The PDK used here is ASAP7 with modified .lib files: the timing, capacitance and power values were changed, while the .lef, .gds and wire RC files are unchanged. All results below are for the modified .lib, and differ from what the original PDK gives.

## src/rtl/pll_supervisor.sv

```systemverilog
// pll_supervisor: sequences the PLL reset and qualifies its lock flag.
// It releases downstream logic only after the synchronised lock has stayed
// high for a full stability window. It re-resets the PLL when lock takes too
// long to appear, and goes back to waiting for lock when lock is lost in RUN.
// Lock timeouts and lock losses are counted for debug.
module pll_supervisor #(
  parameter int unsigned RST_CYCLES    = 16,
  parameter int unsigned LOCK_TIMEOUT  = 100000,
  parameter int unsigned STABLE_CYCLES = 1024,
  parameter int unsigned CNT_W         = 20
) (
  input  logic       clock_in,
  input  logic       resetb,
  input  logic       locked,
  input  logic       restart,
  output logic       pll_resetb,
  output logic       sys_resetb,
  output logic       ready,
  output logic [3:0] timeout_count,
  output logic [3:0] loss_count
);

  typedef enum logic [1:0] {
    ST_PLL_RST   = 2'd0,
    ST_WAIT_LOCK = 2'd1,
    ST_STABLE    = 2'd2,
    ST_RUN       = 2'd3
  } state_t;

  localparam logic [CNT_W-1:0] RST_LAST    = CNT_W'(RST_CYCLES - 1);
  localparam logic [CNT_W-1:0] TIMEOUT_LAST = CNT_W'(LOCK_TIMEOUT - 1);
  localparam logic [CNT_W-1:0] STABLE_LAST = CNT_W'(STABLE_CYCLES - 1);
  localparam logic [CNT_W-1:0] CNT_ZERO    = {CNT_W{1'b0}};
  localparam logic [CNT_W-1:0] CNT_ONE     = {{(CNT_W-1){1'b0}}, 1'b1};

  // Saturating 4-bit event counter step; holds at 15.
  function automatic logic [3:0] sat_inc4(input logic [3:0] v, input logic en);
    logic [3:0] r;
    if (en && (v != 4'd15)) begin
      r = v + 4'd1;
    end else begin
      r = v;
    end
    return r;
  endfunction

  state_t           state_q, state_d;
  logic [CNT_W-1:0] cnt_q, cnt_d;
  logic             sync1_q, sync2_q;
  logic             lock_s;
  logic             timeout_ev_d, loss_ev_d;
  logic [3:0]       timeout_count_q, loss_count_q;
  logic             pll_resetb_q, pll_resetb_d;
  logic             sys_resetb_q, sys_resetb_d;
  logic             ready_q, ready_d;

  // Two-flop synchroniser bringing the asynchronous lock flag into clock_in.
  always_ff @(posedge clock_in or negedge resetb) begin
    if (!resetb) begin
      sync1_q <= 1'b0;
      sync2_q <= 1'b0;
    end else begin
      sync1_q <= locked;
      sync2_q <= sync1_q;
    end
  end

  assign lock_s = sync2_q;

  // State register and the shared phase counter.
  always_ff @(posedge clock_in or negedge resetb) begin
    if (!resetb) begin
      state_q <= ST_PLL_RST;
      cnt_q   <= CNT_ZERO;
    end else begin
      state_q <= state_d;
      cnt_q   <= cnt_d;
    end
  end

  // Next-state logic. The counter restarts from zero on every state change,
  // and a restart request overrides everything, including event counting.
  always_comb begin
    state_d      = state_q;
    cnt_d        = cnt_q;
    timeout_ev_d = 1'b0;
    loss_ev_d    = 1'b0;
    if (restart) begin
      state_d = ST_PLL_RST;
      cnt_d   = CNT_ZERO;
    end else begin
      case (state_q)
        ST_PLL_RST: begin
          if (cnt_q == RST_LAST) begin
            state_d = ST_WAIT_LOCK;
            cnt_d   = CNT_ZERO;
          end else begin
            cnt_d = cnt_q + CNT_ONE;
          end
        end
        ST_WAIT_LOCK: begin
          if (lock_s) begin
            state_d = ST_STABLE;
            cnt_d   = CNT_ZERO;
          end else if (cnt_q == TIMEOUT_LAST) begin
            state_d      = ST_PLL_RST;
            cnt_d        = CNT_ZERO;
            timeout_ev_d = 1'b1;
          end else begin
            cnt_d = cnt_q + CNT_ONE;
          end
        end
        ST_STABLE: begin
          if (!lock_s) begin
            state_d = ST_WAIT_LOCK;
            cnt_d   = CNT_ZERO;
          end else if (cnt_q == STABLE_LAST) begin
            state_d = ST_RUN;
            cnt_d   = CNT_ZERO;
          end else begin
            cnt_d = cnt_q + CNT_ONE;
          end
        end
        ST_RUN: begin
          // Lock loss goes back to waiting; the PLL itself is left running.
          if (!lock_s) begin
            state_d   = ST_WAIT_LOCK;
            loss_ev_d = 1'b1;
          end else begin
            state_d = ST_RUN;
          end
          cnt_d = CNT_ZERO;
        end
        default: begin
          state_d = ST_PLL_RST;
          cnt_d   = CNT_ZERO;
        end
      endcase
    end
  end

  // Output decode from the next state so outputs move with the transition.
  always_comb begin
    pll_resetb_d = (state_d != ST_PLL_RST);
    sys_resetb_d = (state_d == ST_RUN);
    ready_d      = (state_d == ST_RUN);
  end

  // Registered outputs.
  always_ff @(posedge clock_in or negedge resetb) begin
    if (!resetb) begin
      pll_resetb_q <= 1'b0;
      sys_resetb_q <= 1'b0;
      ready_q      <= 1'b0;
    end else begin
      pll_resetb_q <= pll_resetb_d;
      sys_resetb_q <= sys_resetb_d;
      ready_q      <= ready_d;
    end
  end

  // Debug event counters; cleared only by the asynchronous reset.
  always_ff @(posedge clock_in or negedge resetb) begin
    if (!resetb) begin
      timeout_count_q <= 4'd0;
      loss_count_q    <= 4'd0;
    end else begin
      timeout_count_q <= sat_inc4(timeout_count_q, timeout_ev_d);
      loss_count_q    <= sat_inc4(loss_count_q, loss_ev_d);
    end
  end

  assign pll_resetb    = pll_resetb_q;
  assign sys_resetb    = sys_resetb_q;
  assign ready         = ready_q;
  assign timeout_count = timeout_count_q;
  assign loss_count    = loss_count_q;

endmodule

```

## config.mk

```make
export PLATFORM = asap7
export DESIGN_NAME = pll_supervisor
export DESIGN_NICKNAME = d
export VERILOG_FILES = /design/src/rtl/pll_supervisor.sv
export SDC_FILE = /design/constraint.sdc
export NUM_CORES = 1
export LEC_CHECK = 0
export BC_NLDM_LIB_FILES = /design/modified/asap7sc7p5t_AO_RVT_FF_nldm_211120.lib /design/modified/asap7sc7p5t_INVBUF_RVT_FF_nldm_220122.lib /design/modified/asap7sc7p5t_OA_RVT_FF_nldm_211120.lib /design/modified/asap7sc7p5t_SIMPLE_RVT_FF_nldm_211120.lib /design/modified/asap7sc7p5t_SEQ_RVT_FF_nldm_220123.lib
export BUFFER_PORTS_ARGS = -buffer_cell BUFx2_ASAP7_75t_R
export CAP_MARGIN = 10
export CORE_ASPECT_RATIO = 0.6
export CORE_MARGIN = 1.2
export CORE_UTILIZATION = 45
export CORNER = BC
export CTS_BUF_LIST = BUFx2_ASAP7_75t_R
export DETAILED_ROUTE_END_ITERATION = 6
export GPL_TIMING_DRIVEN = 1
export SYNTH_ARGS = -nofsm -noshare
export SYNTH_HDL_FRONTEND = slang
export SYNTH_SLANG_ARGS = --single-unit
```

## constraint.sdc

```tcl
# times in ps, capacitances in fF
create_clock -name clock_in -period 215 [get_ports clock_in]
set_input_delay 32.25 -clock clock_in [delete_from_list [all_inputs] [get_ports clock_in]]
set_output_delay 32.25 -clock clock_in [all_outputs]
set_load 0.5 [all_outputs]
```

## asap7_excerpts/config.mk

```make
# Excerpt of asap7/config.mk
# The design's config.mk overrides what is set with ?=.
export DONT_USE_CELLS          = *x1p*_ASAP7* *xp*_ASAP7*
export DONT_USE_CELLS          += SDF* ICG*
export IO_PLACER_H             ?= M4
export IO_PLACER_V             ?= M5
export PLACE_DENSITY ?= 0.60
export MIN_ROUTING_LAYER       ?= M2
export MIN_CLK_ROUTING_LAYER   ?= M4
export MAX_ROUTING_LAYER       ?= M7
```

## asap7_excerpts/tech.lef

```lef
# Excerpt of asap7/lef/asap7_tech_1x_201209.lef
LAYER M1
  TYPE ROUTING ;
  DIRECTION VERTICAL ;
  PITCH 0.036 ;
  WIDTH 0.018 ;
END M1
LAYER M2
  TYPE ROUTING ;
  DIRECTION HORIZONTAL ;
  WIDTH 0.018 ;
  PITCH 0.045 0.036 ;
END M2
LAYER M3
  TYPE ROUTING ;
  DIRECTION VERTICAL ;
  PITCH 0.036 ;
  WIDTH 0.018 ;
END M3
LAYER M4
  TYPE ROUTING ;
  DIRECTION HORIZONTAL ;
  PITCH 0.048 ;
  WIDTH 0.024 ;
END M4
LAYER M5
  TYPE ROUTING ;
  DIRECTION VERTICAL ;
  PITCH 0.048 ;
  WIDTH 0.024 ;
END M5
LAYER M6
  TYPE ROUTING ;
  DIRECTION HORIZONTAL ;
  PITCH 0.064 ;
  WIDTH 0.032 ;
END M6
LAYER M7
  TYPE ROUTING ;
  DIRECTION VERTICAL ;
  PITCH 0.064 ;
  WIDTH 0.032 ;
  TYPE ROUTING ;
  DIRECTION VERTICAL ;
END M7
# Excerpt of asap7/lef/asap7sc7p5t_28_R_1x_220121a.lef
SITE asap7sc7p5t
  CLASS CORE ;
  SIZE 0.054 BY 0.270 ;
END asap7sc7p5t
```

## asap7_excerpts/setRC.tcl

```tcl
# Excerpt of asap7/setRC.tcl
# kohm/um and fF/um, for estimates until the routed wires are extracted.
set_layer_rc -layer M2 -resistance 4.62311E-02 -capacitance 1.84542E-01
set_layer_rc -layer M3 -resistance 3.63251E-02 -capacitance 1.53955E-01
set_layer_rc -layer M4 -resistance 2.03083E-02 -capacitance 1.89434E-01
set_layer_rc -layer M5 -resistance 1.93005E-02 -capacitance 1.71593E-01
set_layer_rc -layer M6 -resistance 1.18619E-02 -capacitance 1.76146E-01
set_layer_rc -layer M7 -resistance 1.25311E-02 -capacitance 1.47030E-01
set_wire_rc -signal -resistance 3.23151E-02 -capacitance 1.73323E-01
set_wire_rc -clock -resistance 5.13971E-02 -capacitance 1.44549E-01
```

## asap7_excerpts/modified/cells.lib

```liberty
/* modified .lib (not the original values) */
/* Excerpt of the modified library that the flow read. It holds, for a selection of cell families,
   the type with the most instances after synthesis of run 1. It also covers part of the worst setup
   path after synthesis of run 1. Delay tables are given for some arcs of that path, cut to the rows
   and columns near its slews and loads. Of an arc's conditions, only those that set its delay on
   the path are kept. Further tables are examples, with their first few index points only. Units and
   nominal conditions, the same in each file, are given once. Other cells, attributes and tables are
   omitted. */
/* /design/modified/asap7sc7p5t_AO_RVT_FF_nldm_211120.lib (modified) */
library (asap7sc7p5t_AO_RVT_FF_nldm_211120) {
  delay_model : table_lookup;
  capacitive_load_unit (1,ff);
  leakage_power_unit : "1pW";
  time_unit : "1ps";
  voltage_unit : "1V";
  nom_voltage : 0.77;
  lu_table_template (delay_template_7x7_x1) {
    variable_1 : input_net_transition;
    variable_2 : total_output_net_capacitance;
  }
  cell (AOI211x1_ASAP7_75t_R) {
    area : 0.17496;
    pin (Y) {
      direction : output;
      function : "(!A1 * !B * !C) + (!A2 * !B * !C)";
      timing () {
        related_pin : "B";
        timing_sense : negative_unate;
        timing_type : combinational;
        when : "(!A1 * A2 * !C)";
        cell_rise (delay_template_7x7_x1) {
          index_1 ("10, 20");
          index_2 ("1.44, 2.88");
          values ( \
            "14.361, 20.3264", \
            "16.7602, 22.8559" \
          );
        }
      }
    }
    pin (A1) {
      direction : input;
      capacitance : 0.897455;
      rise_capacitance : 0.888958;
      fall_capacitance : 0.897455;
    }
    pin (A2) {
      direction : input;
      capacitance : 0.97706;
      rise_capacitance : 0.961563;
      fall_capacitance : 0.97706;
    }
    pin (B) {
      direction : input;
      capacitance : 0.955572;
      rise_capacitance : 0.939587;
      fall_capacitance : 0.955572;
    }
    pin (C) {
      direction : input;
      capacitance : 1.03849;
      rise_capacitance : 1.03849;
      fall_capacitance : 1.03687;
    }
  }
  cell (AOI21x1_ASAP7_75t_R) {
    area : 0.11664;
    leakage_power () {
      value : 60.5944;
    }
    pin (Y) {
      direction : output;
      function : "(!A1 * !B) + (!A2 * !B)";
    }
    pin (A1) {
      direction : input;
      capacitance : 1.21499;
      rise_capacitance : 1.19881;
      fall_capacitance : 1.21499;
    }
    pin (A2) {
      direction : input;
      capacitance : 1.06797;
      rise_capacitance : 1.06706;
      fall_capacitance : 1.06797;
    }
    pin (B) {
      direction : input;
      capacitance : 1.21679;
      rise_capacitance : 1.21679;
      fall_capacitance : 1.21435;
    }
  }
}
/* /design/modified/asap7sc7p5t_INVBUF_RVT_FF_nldm_220122.lib (modified) */
library (asap7sc7p5t_INVBUF_RVT_FF_nldm_211120) {
  lu_table_template (delay_template_7x7_x1) {
    variable_1 : input_net_transition;
    variable_2 : total_output_net_capacitance;
  }
  cell (BUFx2_ASAP7_75t_R) {
    area : 0.0729;
    leakage_power () {
      value : 69.5829;
    }
    pin (Y) {
      direction : output;
      function : "A";
    }
    pin (A) {
      direction : input;
      capacitance : 0.767466;
      rise_capacitance : 0.767466;
      fall_capacitance : 0.767019;
    }
  }
  cell (BUFx3_ASAP7_75t_R) {
    area : 0.08748;
    pin (Y) {
      direction : output;
      function : "A";
      timing () {
        related_pin : "A";
        timing_sense : positive_unate;
        timing_type : combinational;
        cell_fall (delay_template_7x7_x1) {
          index_1 ("5, 10");
          index_2 ("2.88, 5.76, 11.52");
          values ( \
            "9.9257, 11.8815, 15.3359", \
            "11.0886, 13.0395, 16.4952" \
          );
        }
      }
    }
    pin (A) {
      direction : input;
      capacitance : 0.922372;
      rise_capacitance : 0.922177;
      fall_capacitance : 0.922372;
    }
  }
  cell (INVx1_ASAP7_75t_R) {
    area : 0.04374;
    leakage_power () {
      value : 21.2005;
    }
    pin (Y) {
      direction : output;
      function : "!A";
      timing () {
        related_pin : "A";
        timing_sense : negative_unate;
        timing_type : combinational;
        cell_rise (delay_template_7x7_x1) {
          index_1 ("5, 10");
          index_2 ("0.72, 1.44");
          values ( \
            "4.37585, 6.03971", \
            "5.62111, 7.45655" \
          );
        }
      }
    }
    pin (A) {
      direction : input;
      capacitance : 0.629019;
      rise_capacitance : 0.628984;
      fall_capacitance : 0.629019;
    }
  }
}
/* /design/modified/asap7sc7p5t_OA_RVT_FF_nldm_211120.lib (modified) */
library (asap7sc7p5t_OA_RVT_FF_nldm_211120) {
  lu_table_template (delay_template_7x7_x1) {
    variable_1 : input_net_transition;
    variable_2 : total_output_net_capacitance;
  }
  cell (OAI21x1_ASAP7_75t_R) {
    area : 0.11664;
    leakage_power () {
      value : 59.5235;
    }
    pin (Y) {
      direction : output;
      function : "(!A1 * !A2) + (!B)";
      timing () {
        related_pin : "A1";
        timing_sense : negative_unate;
        timing_type : combinational;
        cell_rise (delay_template_7x7_x1) {
          index_1 ("5, 10, 20");
          index_2 ("0.72, 1.44");
          values ( \
            "5.48935, 6.86883", \
            "6.57325, 7.93109", \
            "8.38217, 10.0616" \
          );
        }
      }
    }
    pin (A1) {
      direction : input;
      capacitance : 1.48705;
      rise_capacitance : 1.48705;
      fall_capacitance : 1.4699;
    }
    pin (A2) {
      direction : input;
      capacitance : 1.2947;
      rise_capacitance : 1.29313;
      fall_capacitance : 1.2947;
    }
    pin (B) {
      direction : input;
      capacitance : 1.65467;
      rise_capacitance : 1.65392;
      fall_capacitance : 1.65467;
    }
  }
}
/* /design/modified/asap7sc7p5t_SIMPLE_RVT_FF_nldm_211120.lib (modified) */
library (asap7sc7p5t_SIMPLE_RVT_FF_nldm_250407) {
  lu_table_template (delay_template_7x7) {
    variable_1 : input_net_transition;
    variable_2 : total_output_net_capacitance;
  }
  power_lut_template (power_template_7x7) {
    variable_1 : input_transition_time;
    variable_2 : total_output_net_capacitance;
  }
  cell (AND3x1_ASAP7_75t_R) {
    area : 0.08748;
    cell_leakage_power : 54.1651;
    leakage_power () {
      value : 54.1651;
    }
    pin (Y) {
      direction : output;
      function : "(A * B * C)";
      timing () {
        related_pin : "A";
        timing_sense : positive_unate;
        timing_type : combinational;
        cell_rise (delay_template_7x7) {
          index_1 ("5, 10");
          index_2 ("0.72, 1.44");
          values ( \
            "14.912, 17.3356", \
            "16.1008, 18.5109" \
          );
        }
      }
      internal_power () {
        related_pin : "C";
        rise_power (power_template_7x7) {
          index_1 ("5, 10, 20");
          index_2 ("0.72, 1.44");
          values ( \
            "0.365746, 0.375679", \
            "0.354961, 0.364787", \
            "0.344955, 0.351383" \
          );
        }
      }
    }
    pin (A) {
      direction : input;
      capacitance : 0.659855;
      rise_capacitance : 0.658946;
      fall_capacitance : 0.659855;
    }
    pin (B) {
      direction : input;
      capacitance : 0.618571;
      rise_capacitance : 0.618571;
      fall_capacitance : 0.607289;
    }
    pin (C) {
      direction : input;
      capacitance : 0.651871;
      rise_capacitance : 0.651871;
      fall_capacitance : 0.639813;
    }
  }
  cell (NAND2x1_ASAP7_75t_R) {
    area : 0.08748;
    cell_leakage_power : 73.753;
    leakage_power () {
      value : 73.753;
    }
    pin (Y) {
      direction : output;
      function : "(!A) + (!B)";
      timing () {
        related_pin : "A";
        timing_sense : negative_unate;
        timing_type : combinational;
        cell_rise (delay_template_7x7) {
          index_1 ("5, 10, 20");
          index_2 ("0.72, 1.44");
          values ( \
            "7.13454, 8.97662", \
            "8.64246, 10.4955", \
            "11.3108, 13.5156" \
          );
        }
      }
      internal_power () {
        related_pin : "B";
        rise_power (power_template_7x7) {
          index_1 ("5, 10");
          index_2 ("0.72, 1.44");
          values ( \
            "0.352229, 0.3851", \
            "0.321254, 0.349773" \
          );
        }
      }
    }
    pin (A) {
      direction : input;
      capacitance : 1.41346;
      rise_capacitance : 1.41346;
      fall_capacitance : 1.36936;
    }
    pin (B) {
      direction : input;
      capacitance : 1.41552;
      rise_capacitance : 1.41341;
      fall_capacitance : 1.41552;
    }
  }
  cell (NOR2x1_ASAP7_75t_R) {
    area : 0.08748;
    cell_leakage_power : 53.2126;
    leakage_power () {
      value : 53.2126;
    }
    pin (Y) {
      direction : output;
      function : "(!A * !B)";
      timing () {
        related_pin : "A";
        timing_sense : negative_unate;
        timing_type : combinational;
        cell_rise (delay_template_7x7) {
          index_1 ("5, 10");
          index_2 ("0.72, 1.44");
          values ( \
            "4.66781, 5.96741", \
            "5.50625, 6.84733" \
          );
        }
      }
    }
    pin (A) {
      direction : input;
      capacitance : 1.27464;
      rise_capacitance : 1.23172;
      fall_capacitance : 1.27464;
    }
    pin (B) {
      direction : input;
      capacitance : 1.2919;
      rise_capacitance : 1.2919;
      fall_capacitance : 1.28961;
    }
  }
  cell (OR4x1_ASAP7_75t_R) {
    area : 0.10206;
    cell_leakage_power : 62.144;
    leakage_power () {
      value : 62.144;
    }
    pin (Y) {
      direction : output;
      function : "(A) + (B) + (C) + (D)";
    }
    pin (A) {
      direction : input;
      capacitance : 0.650361;
      rise_capacitance : 0.650361;
      fall_capacitance : 0.648826;
    }
    pin (B) {
      direction : input;
      capacitance : 0.607509;
      rise_capacitance : 0.596123;
      fall_capacitance : 0.607509;
    }
    pin (C) {
      direction : input;
      capacitance : 0.606211;
      rise_capacitance : 0.593669;
      fall_capacitance : 0.606211;
    }
    pin (D) {
      direction : input;
      capacitance : 0.624139;
      rise_capacitance : 0.610503;
      fall_capacitance : 0.624139;
    }
  }
  cell (OR4x2_ASAP7_75t_R) {
    area : 0.11664;
    pin (Y) {
      direction : output;
      function : "(A) + (B) + (C) + (D)";
      timing () {
        related_pin : "B";
        timing_sense : positive_unate;
        timing_type : combinational;
        cell_fall (delay_template_7x7) {
          index_1 ("10, 20, 40");
          index_2 ("1.44, 2.88, 5.76, 11.52");
          values ( \
            "20.3451, 22.5079, 25.9705, 31.6403", \
            "21.7426, 23.9009, 27.3625, 33.035", \
            "24.6689, 26.8353, 30.2881, 35.9835" \
          );
        }
      }
    }
    pin (A) {
      direction : input;
      capacitance : 0.650383;
      rise_capacitance : 0.650383;
      fall_capacitance : 0.649247;
    }
    pin (B) {
      direction : input;
      capacitance : 0.60783;
      rise_capacitance : 0.59625;
      fall_capacitance : 0.60783;
    }
    pin (C) {
      direction : input;
      capacitance : 0.605566;
      rise_capacitance : 0.593492;
      fall_capacitance : 0.605566;
    }
    pin (D) {
      direction : input;
      capacitance : 0.623418;
      rise_capacitance : 0.609853;
      fall_capacitance : 0.623418;
    }
  }
  cell (OR5x1_ASAP7_75t_R) {
    area : 0.11664;
    pin (Y) {
      direction : output;
      function : "(A) + (B) + (C) + (D) + (E)";
      timing () {
        related_pin : "D";
        timing_sense : positive_unate;
        timing_type : combinational;
        cell_fall (delay_template_7x7) {
          index_1 ("5, 10, 20");
          index_2 ("0.72, 1.44");
          values ( \
            "20.4702, 22.5655", \
            "21.0862, 23.1828", \
            "22.1774, 24.2739" \
          );
        }
      }
      timing () {
        related_pin : "E";
        timing_sense : positive_unate;
        timing_type : combinational;
        cell_fall (delay_template_7x7) {
          index_1 ("20, 40");
          index_2 ("0.72, 1.44");
          values ( \
            "22.3069, 24.3989", \
            "23.8762, 25.9779" \
          );
        }
      }
    }
    pin (A) {
      direction : input;
      capacitance : 0.561667;
      rise_capacitance : 0.561667;
      fall_capacitance : 0.559782;
    }
    pin (B) {
      direction : input;
      capacitance : 0.517253;
      rise_capacitance : 0.505973;
      fall_capacitance : 0.517253;
    }
    pin (C) {
      direction : input;
      capacitance : 0.515269;
      rise_capacitance : 0.503442;
      fall_capacitance : 0.515269;
    }
    pin (D) {
      direction : input;
      capacitance : 0.515671;
      rise_capacitance : 0.502925;
      fall_capacitance : 0.515671;
    }
    pin (E) {
      direction : input;
      capacitance : 0.556033;
      rise_capacitance : 0.542474;
      fall_capacitance : 0.556033;
    }
  }
  cell (TIEHIx1_ASAP7_75t_R) {
    area : 0.04374;
    cell_leakage_power : 0.467017;
    leakage_power () {
      value : 0.467017;
    }
    pin (H) {
      direction : output;
      function : "1";
    }
  }
  cell (XNOR2x1_ASAP7_75t_R) {
    area : 0.17496;
    pin (Y) {
      direction : output;
      function : "(A * B) + (!A * !B)";
      timing () {
        related_pin : "B";
        timing_sense : positive_unate;
        timing_type : combinational;
        when : "A";
        cell_rise (delay_template_7x7) {
          index_1 ("20, 40, 80");
          index_2 ("0.72, 1.44");
          values ( \
            "14.2544, 15.4782", \
            "16.3965, 17.6437", \
            "19.4893, 20.7719" \
          );
        }
      }
    }
    pin (A) {
      direction : input;
      capacitance : 1.52991;
      rise_capacitance : 1.48929;
      fall_capacitance : 1.52991;
    }
    pin (B) {
      direction : input;
      capacitance : 1.54631;
      rise_capacitance : 1.5333;
      fall_capacitance : 1.54631;
    }
  }
  cell (XOR2x2_ASAP7_75t_R) {
    area : 0.16038;
    cell_leakage_power : 93.0548;
    leakage_power () {
      value : 93.0548;
    }
    pin (Y) {
      direction : output;
      function : "(A * !B) + (!A * B)";
    }
    pin (A) {
      direction : input;
      capacitance : 0.906202;
      rise_capacitance : 0.836034;
      fall_capacitance : 0.906202;
    }
    pin (B) {
      direction : input;
      capacitance : 0.984383;
      rise_capacitance : 0.984383;
      fall_capacitance : 0.978432;
    }
  }
}
/* /design/modified/asap7sc7p5t_SEQ_RVT_FF_nldm_220123.lib (modified) */
library (asap7sc7p5t_SEQ_RVT_FF_nldm_220123) {
  lu_table_template (delay_template_7x7) {
    variable_1 : input_net_transition;
    variable_2 : total_output_net_capacitance;
  }
  power_lut_template (passive_power_template_7x1) {
    variable_1 : input_transition_time;
  }
  cell (DFFASRHQNx1_ASAP7_75t_R) {
    area : 0.37908;
    leakage_power () {
      value : 125.843;
    }
    pin (QN) {
      direction : output;
      function : "IQN";
      timing () {
        related_pin : "CLK";
        timing_sense : non_unate;
        timing_type : rising_edge;
        cell_fall (delay_template_7x7) {
          index_1 ("5, 10");
          index_2 ("1.44, 2.88, 5.76");
          values ( \
            "43.676, 50.4971, 60.9011", \
            "45.3361, 52.1581, 62.5589" \
          );
        }
      }
    }
    pin (CLK) {
      direction : input;
      capacitance : 0.669192;
      rise_capacitance : 0.669192;
      fall_capacitance : 0.668934;
      internal_power () {
        when : "(!D * !RESETN * !SETN * !QN)";
        rise_power (passive_power_template_7x1) {
          index_1 ("5, 10, 20");
          values ( \
            "0.28098, 0.276914, 0.272976" \
          );
        }
      }
    }
    pin (D) {
      direction : input;
      capacitance : 0.829161;
      rise_capacitance : 0.829161;
      fall_capacitance : 0.82528;
    }
    pin (RESETN) {
      direction : input;
      capacitance : 1.06787;
      rise_capacitance : 1.06787;
      fall_capacitance : 1.0644;
    }
    pin (SETN) {
      direction : input;
      capacitance : 1.54873;
      rise_capacitance : 1.54561;
      fall_capacitance : 1.54873;
    }
    ff (IQN,IQNN) {
      clear : "!SETN";
      clocked_on : "CLK";
      next_state : "!D";
      preset : "!RESETN";
    }
  }
}
```

# results with the modified .lib
Word level (Yosys, flattened, before mapping) --
Index checks and enable logic that the tools add are counted.
Storage, ports and cells: bits in registers 34, bits of input ports 4, output and inout port bits 11, logic and storage cells 46
Operators by class: add/sub/neg operators 3, equal/unequal tests 9, muxes and demuxes 22, reduce and logical (&&, ||, !) cells 4
Operator list (count):
- 20-bit 2-to-1 mux | 6
- 20-bit one-hot mux with 4 select lines | 1
- 20-bit by 1-bit adder with 20-bit output, second input constant | 1
- 20-bit by 10-bit == test with 1-bit output, second input constant | 1
- 20-bit by 17-bit == test with 1-bit output, second input constant | 1
- 20-bit by 4-bit == test with 1-bit output, second input constant | 1
- 2-bit 2-to-1 mux | 7
- 4-bit by 1-bit adder with 4-bit output, second input constant | 2
- 4-bit inequality test, second input constant | 2
- 2-bit one-hot mux with 4 select lines | 1
- 1-bit 2-to-1 mux | 7
- 2-bit == test, second input constant | 3
- 2-bit by 1-bit == test with 1-bit output, second input constant | 1
- 1-bit logical AND | 2
- 2-bit logical NOT | 1
- 2-bit nonzero test | 1

Logic depth before layout (Yosys ltp) --
Gate-level depths: netlist of run 1.
word-level depth 6, mapped depth 7, depth with buffers taken out 5

Worst setup path before layout of run 1 --
OpenSTA, ideal clock, no wires.
path kind register -> register, from reg cnt_q[0], to reg timeout_count_q[1], in the netlist timeout_count[1], setup time 16.6 ps, arrival 177.6 ps, data required time 198.4 ps, path slack 20.8 ps, cell stages (with the launch flop) 7, path buffers 1, clock period less this slack 194.2 ps, cell sequence DFFASRHQNx1 -> OR5x1 -> BUFx3 -> OR5x1 -> OR4x2 -> AOI211x1 -> XNOR2x1
On the way: word-level cells in the longest chain between the ends 6
RTL lines:
- from (decl) | line 48 | logic [CNT_W-1:0] cnt_q, cnt_d;
- from (signal assigned) | line 77 | cnt_q <= cnt_d;
- 20-bit by 17-bit == test with 1-bit output | line 105 | end else if (cnt_q == TIMEOUT_LAST) begin
- 1-bit 2-to-1 mux | line 105
- 1-bit 2-to-1 mux | line 102 | if (lock_s) begin
- 1-bit 2-to-1 mux | line 92 | case (state_q)
- 1-bit 2-to-1 mux | line 88 | if (restart) begin
- 1-bit logical AND | line 39 | if (en && (v != 4'd15)) begin
- to (signal assigned) | line 168 | timeout_count_q <= sat_inc4(timeout_count_q, timeout_ev_d);
- to (decl) | line 52 | logic [3:0] timeout_count_q, loss_count_q;
No other way between the ends. A chain may end at the register's enable or synchronous reset.

Worst setup path in the final report of run 1 --
from reg cnt_q[2], to reg timeout_count_q[1], in the netlist timeout_count[1]
Same word-level chain as after synthesis.

Use of the excerpt's cells after synthesis of run 1 --
Cells by type:
- DFFASRHQNx1 | count 34, area 12.889 µm²
- INVx1 | count 15, area 0.656 µm²
- AND3x1 | count 13, area 1.137 µm²
- NAND2x1 | count 13, area 1.137 µm²
- OAI21x1 | count 9, area 1.050 µm²
- OR4x1 | count 8, area 0.816 µm²
- BUFx2 | count 6, area 0.437 µm²
- XOR2x2 | count 5, area 0.802 µm²
- AOI21x1 | count 4, area 0.467 µm²
- NOR2x1 | count 4, area 0.350 µm²
- OR4x2 | count 3, area 0.350 µm²
- OR5x1 | count 3, area 0.350 µm²
- AOI211x1 | count 2, area 0.350 µm²
- XNOR2x1 | count 1, area 0.175 µm²
- BUFx3 | count 1, area 0.087 µm²
- TIEHIx1 | count 1, area 0.044 µm²
- types not in the excerpt (15) | count 43, area 4.768 µm²
- all cells | count 165, area 25.865 µm²

Worst setup path after synthesis of run 1, arc by arc --
OpenSTA, ideal clock, no wires.
Start of the path: path kind register -> register, clock arrival at the launching flip-flop 0.0 ps
Arcs:
- DFFASRHQNx1 | timing arc CLK->QN, transitions rise->fall, input slew 0.0 ps, fanout 6, output load 4.65 fF, arc delay 55.2 ps, output arrival 55.2 ps
- OR5x1 | timing arc E->Y, transitions fall->fall, input slew 38.0 ps, fanout 1, output load 0.92 fF, arc delay 24.3 ps, output arrival 79.5 ps
- BUFx3 | timing arc A->Y, transitions fall->fall, input slew 8.4 ps, fanout 8, output load 6.89 fF, arc delay 13.4 ps, output arrival 92.9 ps
- OR5x1 | timing arc D->Y, transitions fall->fall, input slew 10.5 ps, fanout 2, output load 1.35 fF, arc delay 23.0 ps, output arrival 115.9 ps
- OR4x2 | timing arc B->Y, transitions fall->fall, input slew 10.1 ps, fanout 5, output load 4.71 fF, arc delay 24.7 ps, output arrival 140.6 ps
- AOI211x1 | timing arc B->Y, transitions fall->rise, input slew 13.6 ps, fanout 2, output load 2.75 fF, arc delay 20.7 ps, output arrival 161.3 ps
- XNOR2x1 | timing arc B->Y, transitions rise->rise, input slew 37.5 ps, fanout 1, output load 0.83 fF, arc delay 16.3 ps, output arrival 177.6 ps
At the end point: arrival 177.6 ps, data required time 198.4 ps, path slack 20.8 ps

# results with the modified .lib
==> metrics, run 1 <==
Startpoint Class flop; Int Power 0.175 mW; Tightest Pin Transition roughly 110 ps; overall routing resource usage between 5 and 6%; flip-flop and latch count after synthesis 34; CTS tree done; Rel. slew slack about two thirds; I/O Buffers 14; Remaining Overflow, GRT 0; Clock power frac ~46%; Post-Synthesis Cells around 170; Setup Fix Bufs, Post-CTS 0; Avg Cell Area, Syn around 0.16 µm²; period utilization around nine tenths; synth-to-layout area growth 17.5%; drt wl/cell 1.62 µm; Yosys warnings 1; Final WS setup between 20 and 25 ps; Die Area approximately 100 µm²; drt total wl approximately 430 µm; VDD IR max 3.40 mV; Fillers just under 300; ys flop type DFFASRHQNx1; status finished, final reports clean; vias per std cell between 6 and 7; Clock Skews 2.39 ps; max_cap viols 0; CTS Sinks 34; cell taking the most area after synthesis DFFASRHQNx1; largest net degree at the start of global routing 35; CTS HTree Levels 2; DP Worst Slack approximately 25 ps; Pins Over Slew Limit 0; register share of total power between 40 and 50%; register area share after synthesis about half; Pre-antenna DRT Iters 2; Logic pwr share 9.7%; vias in the first global route 1617; Syn Std Cell Area between 20 and 30 µm²; WS Path Type reg -> reg; net load switching power roughly 0.12 mW; DRC violations left 0; CTS Buf Count 5; CTS clk-pin slew, worst paths 19 ps; CP arrival 210 ps; top cells by area, synth DFFASRHQNx1 (50%), AND3x1 (4.4%), NAND2x1 (4.4%); drt first-iter violations 25; RSZ-0062 raised after global routing no; top-area cell type share of the netlist area between 40% and 50%; Rows 21; FFs w/ async S/R, synth 100%; first-pass GRT wire length about 740 µm; critical path endpoint category flop; fmax ~5000 MHz; Post-Route Setup TNS 0 ps; leakage power 12.2 nW; Max clock buf depth 2; Die X approximately 12 µm; Antenna Diode Count 0; Min Clock Period, post-route between 150 and 200 ps; peak fanout along the critical path 5; DIE HEIGHT 8.27 µm; Core ar. 55.1 µm²; final setup fails 0; PwrDens 9560 mW/mm²; share of layout cells above drive strength 1 a little under a third; dpl hpwl about 320 µm; CP required 231 ps; routed vias between 1500 and 2000; Ports 15; Initial Utilization 46.9%; later-pin clock latency in the skew report 29 ps; Layout Nets around 230; post-route ant nets 0; Hold Crit Class in -> reg; Area after DPL roughly 30 µm²; global placer's final weighted congestion 0.535; library cells used by synthesis 31; clk root buf BUFx2; Hold Violations, Final 0; switch share between 30% and 40%; final std cell area, no fill approximately 30 µm²
-- critical path, cell delays in order (launching register included) --
cell	delay, ps
DFFASRHQNx1	59
OR5x1	30
OR5x1	25
OR4x2	25
AOI211x1	22
XNOR2x1	17
-- final timing paths --
kind	slack [ps]	startpoint	cells past startpoint	to
setup / recovery	21	cnt_q[2]$_DFF_PN0_	5	timeout_count[1]$_DFFE_PN0P_
hold / removal	5	locked	2	sync1_q$_DFF_PN0_
setup reg to reg	21	cnt_q[2]$_DFF_PN0_	5	timeout_count[1]$_DFFE_PN0P_
hold reg to reg	31	sync1_q$_DFF_PN0_	1	lock_s$_DFF_PN0_
max in group asynchronous	177	resetb	1	cnt_q[7]$_DFF_PN0_
min in group asynchronous	11	resetb	1	cnt_q[17]$_DFF_PN0_
-- power by group through the flow --
stage	clock, mW	combinational [mW]	sequential (mW)
floorplan	0	0.0167	0.135
global placement	0	0.0273	0.134
detailed placement	0	0.0277	0.134
CTS	0.135	0.0281	0.130
global route	0.141	0.0299	0.130
finish	0.132	0.0281	0.130
-- what timing repair did --
action | CTS | global route
hold buffers | 1 | 0
endpoints found under the hold margin | 1 | 0
resized for setup | 0 | 0
-- final cells by class --
| class | instances | area (µm²) | share of cell area [%] |
|---|---|---|---|
| inverter | 15 | 0.656 | 2.16 |
| tap | 42 | 1.22 | 4.03 |
| sequential | 34 | 12.9 | 42.4 |
| clock inverter | 1 | 0.0583 | 0.192 |
| tie | 34 | 1.49 | 4.89 |
| clock buffer | 5 | 0.365 | 1.20 |
| timing repair buffer | 25 | 1.97 | 6.47 |
| multi-input combinational | 108 | 11.8 | 38.7 |
-- layout by cell type (no fill, tap or decap) --
cell type    instances
AND2x2              12
AND3x1              13
AND5x1               4
AO21x1               1
AO32x1               1
AOI211x1             2
AOI21x1              4
BUFx2               20
BUFx3               10
DFFASRHQNx1         34
INVx1               15
INVx2                1
NAND2x1             13
NAND3x1              1
NOR2x1               4
NOR3x1               1
OA211x2              3
OA21x2               2
OA221x2              1
OA31x2               2
OAI21x1              9
OR2x2                6
OR2x4                1
OR3x1                5
OR3x4                2
OR4x1                8
OR4x2                3
OR5x1                3
TIEHIx1             34
XNOR2x1              1
XNOR2x2              1
XOR2x2               5
-- layer usage --
metal	GRT usage, %	vias up	part of all wire [%]	wire length, µm
M6	0	0	0	0
M7	0	-	0	0
M3	10.4	65	46	198
M4	1.93	14	5.8	25
M1	-	650	-	-
M2	13.4	954	46	195
M5	1.43	0	2.1	9
-- sequential cells by signal, summed over array words and instances (netlist names) --
register and flops:
cnt_q 20, timeout_count 4, lock_s 1, ready 1
loss_count 4, state_q 2, pll_resetb 1, sync1_q 1
-- cell families after synthesis --
logic type,Yosys count,share of synthesized area [%]
xor+xnor,7,4.40
compound gates,25,12.7
other cells,1,0.169
simple gates,76,28.3
flops,34,49.8
buf+inv,22,4.57
-- Yosys cell counts (2+ instances only) --
| master | instances |
|---|---|
| INVx1 | 15 |
| NOR2x1 | 4 |
| AOI21x1 | 4 |
| OR5x1 | 3 |
| AND5x1 | 4 |
| AND2x2 | 12 |
| OR3x4 | 2 |
| XOR2x2 | 5 |
| OR4x2 | 3 |
| AND3x1 | 13 |
| OAI21x1 | 9 |
| OR2x2 | 6 |
| NAND2x1 | 13 |
| OA211x2 | 3 |
| AOI211x1 | 2 |
| OA31x2 | 2 |
| DFFASRHQNx1 | 34 |
| OR4x1 | 8 |
| OA21x2 | 2 |
| BUFx2 | 6 |
| OR3x1 | 5 |
-- stage by stage --
stage | hold slack [ps] | util [%] | cells | total power, mW
after floorplan | 14.0 | - | 198 | 0.152
after global placement | 29.8 | 54.3 | 257 | 0.161
after detailed placement | 29.8 | 54.3 | 257 | 0.162
after CTS | 4.00 | 55.2 | 264 | 0.293
after global routing | 3.70 | 55.2 | 264 | 0.301
final | 5.03 | 55.2 | 264 | 0.291
Note: power is estimated with default switching activity, not from simulation.
==> run 2, diff against run 1 <==
--- a/config.mk
+++ b/config.mk
@@ -8,7 +8,7 @@
 export BC_NLDM_LIB_FILES = /design/modified/asap7sc7p5t_AO_RVT_FF_nldm_211120.lib /design/modified/asap7sc7p5t_INVBUF_RVT_FF_nldm_220122.lib /design/modified/asap7sc7p5t_OA_RVT_FF_nldm_211120.lib /design/modified/asap7sc7p5t_SIMPLE_RVT_FF_nldm_211120.lib /design/modified/asap7sc7p5t_SEQ_RVT_FF_nldm_220123.lib
 export BUFFER_PORTS_ARGS = -buffer_cell BUFx2_ASAP7_75t_R
 export CAP_MARGIN = 10
-export CORE_ASPECT_RATIO = 0.6
+export CORE_ASPECT_RATIO = 1.1
 export CORE_MARGIN = 1.2
 export CORE_UTILIZATION = 45
 export CORNER = BC
# results with the modified .lib
==> metrics, run 2 (synthesized netlist as in run 1, its figures left out) <==
status finished, final reports clean; FF-to-FF path depth 5; period utilization between 90 and 100%; Remaining Overflow, GRT 0; area taken by multi-input logic gates around 12 µm²; Layout Nets 226; Setup Fix Bufs, Post-CTS 0; drt wl/cell between 1.5 and 2 µm; most frequent cells in the layout DFFASRHQNx1 (34), TIEHIx1 (34), BUFx2 (20); drt first-iter violations 63; overall routing resource usage 5.65%; peak fanout along the critical path 8; most frequent CP cell OR5x1; CTS tree done; CTS HTree Levels 2; Clock power frac 45.5%; Worst path depth 5; Crit-path slowest cell DFFASRHQNx1; post-route ant nets 0; hold path depth 2; first-pass GRT wire length about 730 µm; WS Path Type reg -> reg; net load switching power about 0.11 mW; Logic pwr share 9.7%; CP arrival 219 ps; Pins Over Slew Limit 0; largest net degree at the start of global routing 35; share of layout cells above drive strength 1 between 30 and 40%; CTS Hold Buffers Added 1; wl on M2 between 150 and 200 µm; Die Area around 100 µm²; final setup fails 0; Hold Crit Class in -> reg; synth-to-layout area growth 18.8%; Pwr Total around 0.29 mW; DIE HEIGHT slightly above 10 µm; Reg with most FFs cnt_q; Pre-antenna DRT Iters 3; Antenna Diode Count 0; switch share 39.6%; vias per std cell 6.03; final core utilization ~57%; Initial Utilization 47.6%; leakage power around 12 nW; post-cts gate resize count 0; I/O Buffers 14; CTS Sinks 34; VDD IR max around 2.2 mV; Min Clock Period, post-route approximately 200 ps; register share of total power between 40 and 50%; CP required 229 ps; Max clock buf depth 2; CP Buf/Inv Count 0; CP top delay family simple AND/OR/NAND/NOR gates; Rows 28; Ports 15; max FFs per register 20; drt total wl ~420 µm; Rel. slew slack 68.8%; Sequential cell area 12.9 µm²; critical path endpoint category flop; clk root buf BUFx2; global placer's final weighted congestion between 0.5 and 0.6; RSZ-0062 raised after global routing no; CTS clk-pin slew, worst paths about 20 ps; Clock Skews around 3.4 ps; PwrDens between 9000 and 10000 mW/mm²; Top Layer Used M5; CTS Buf Count 5; Int Power roughly 0.18 mW; later-pin clock latency in the skew report just under 30 ps; dpl hpwl 318 µm; Fillers between 200 and 300; DRC violations left 0; DR WL M3 224 µm; Hold Violations, Final 0; M4 WL around 25 µm; Startpoint Class flop; routed vias about 1700; DP Worst Slack between 15 and 20 ps; crit-path max cell delay 59 ps; fmax between 4000 and 5000 MHz; Tightest Pin Transition 99.8 ps; vias in the first global route around 1600; critical path cell sequence OR5x1, OR5x1, OR4x2, AOI211x1, XNOR2x1; Core ar. approximately 54 µm²; Post-Route Setup TNS 0 ps; max_cap viols 0; Die X around 9.6 µm; Final WS setup slightly above 10 ps; worst hold slack about 4.7 ps
## run 2: changes by cell type in the layout (fill, tap and decap cells not counted), sizes merged
cell  change
BUF       -1
## run 2: per-stage QoR
| stage | cells | cell area [µm²] |
|---|---|---|
| after global routing | 277 | 30.7 |
| after detailed placement | 270 | 30.2 |
| after global placement | 270 | 30.2 |
| final | 277 | 30.7 |
| after CTS | 277 | 30.7 |
| after floorplan | 198 | 27.3 |
## run 2: cell type report
class,instances,area share [%]
Sequential cell,34,42.0
Clock inverter,1,0.190
Clock buffer,5,1.19
Inverter,15,2.14
Tap cell,56,5.32
Timing Repair Buffer,24,6.12
Multi-Input combinational cell,108,38.3
Tie cell,34,4.84
## run 2: power by group through the flow
stage / Combinational (mW) / Sequential [mW] / Clock, mW
detailed placement: 0.0277 / 0.134 / 0
global placement: 0.0274 / 0.134 / 0
CTS: 0.0282 / 0.130 / 0.134
finish: 0.0283 / 0.130 / 0.132
global route: 0.0300 / 0.130 / 0.142
floorplan: 0.0167 / 0.135 / 0
## run 2: worst paths after layout
| check | end | slack [ps] | start |
|---|---|---|---|
| max | timeout_count[1]$_DFFE_PN0P_ | 10 | cnt_q[2]$_DFF_PN0_ |
| min | sync1_q$_DFF_PN0_ | 5 | locked |
| max reg2reg | timeout_count[1]$_DFFE_PN0P_ | 10 | cnt_q[2]$_DFF_PN0_ |
| min reg2reg | lock_s$_DFF_PN0_ | 33 | sync1_q$_DFF_PN0_ |
| max in group asynchronous | cnt_q[14]$_DFF_PN0_ | 181 | resetb |
| min in group asynchronous | timeout_count[3]$_DFFE_PN0P_ | 12 | resetb |
## run 2: metal layers
layer / vias up / GRT usage [%]
M5: 0 / 1.73
M7: - / 0
M6: 0 / 0
M4: 19 / 2.01
M1: 649 / -
M2: 932 / 12.2
M3: 71 / 11.6
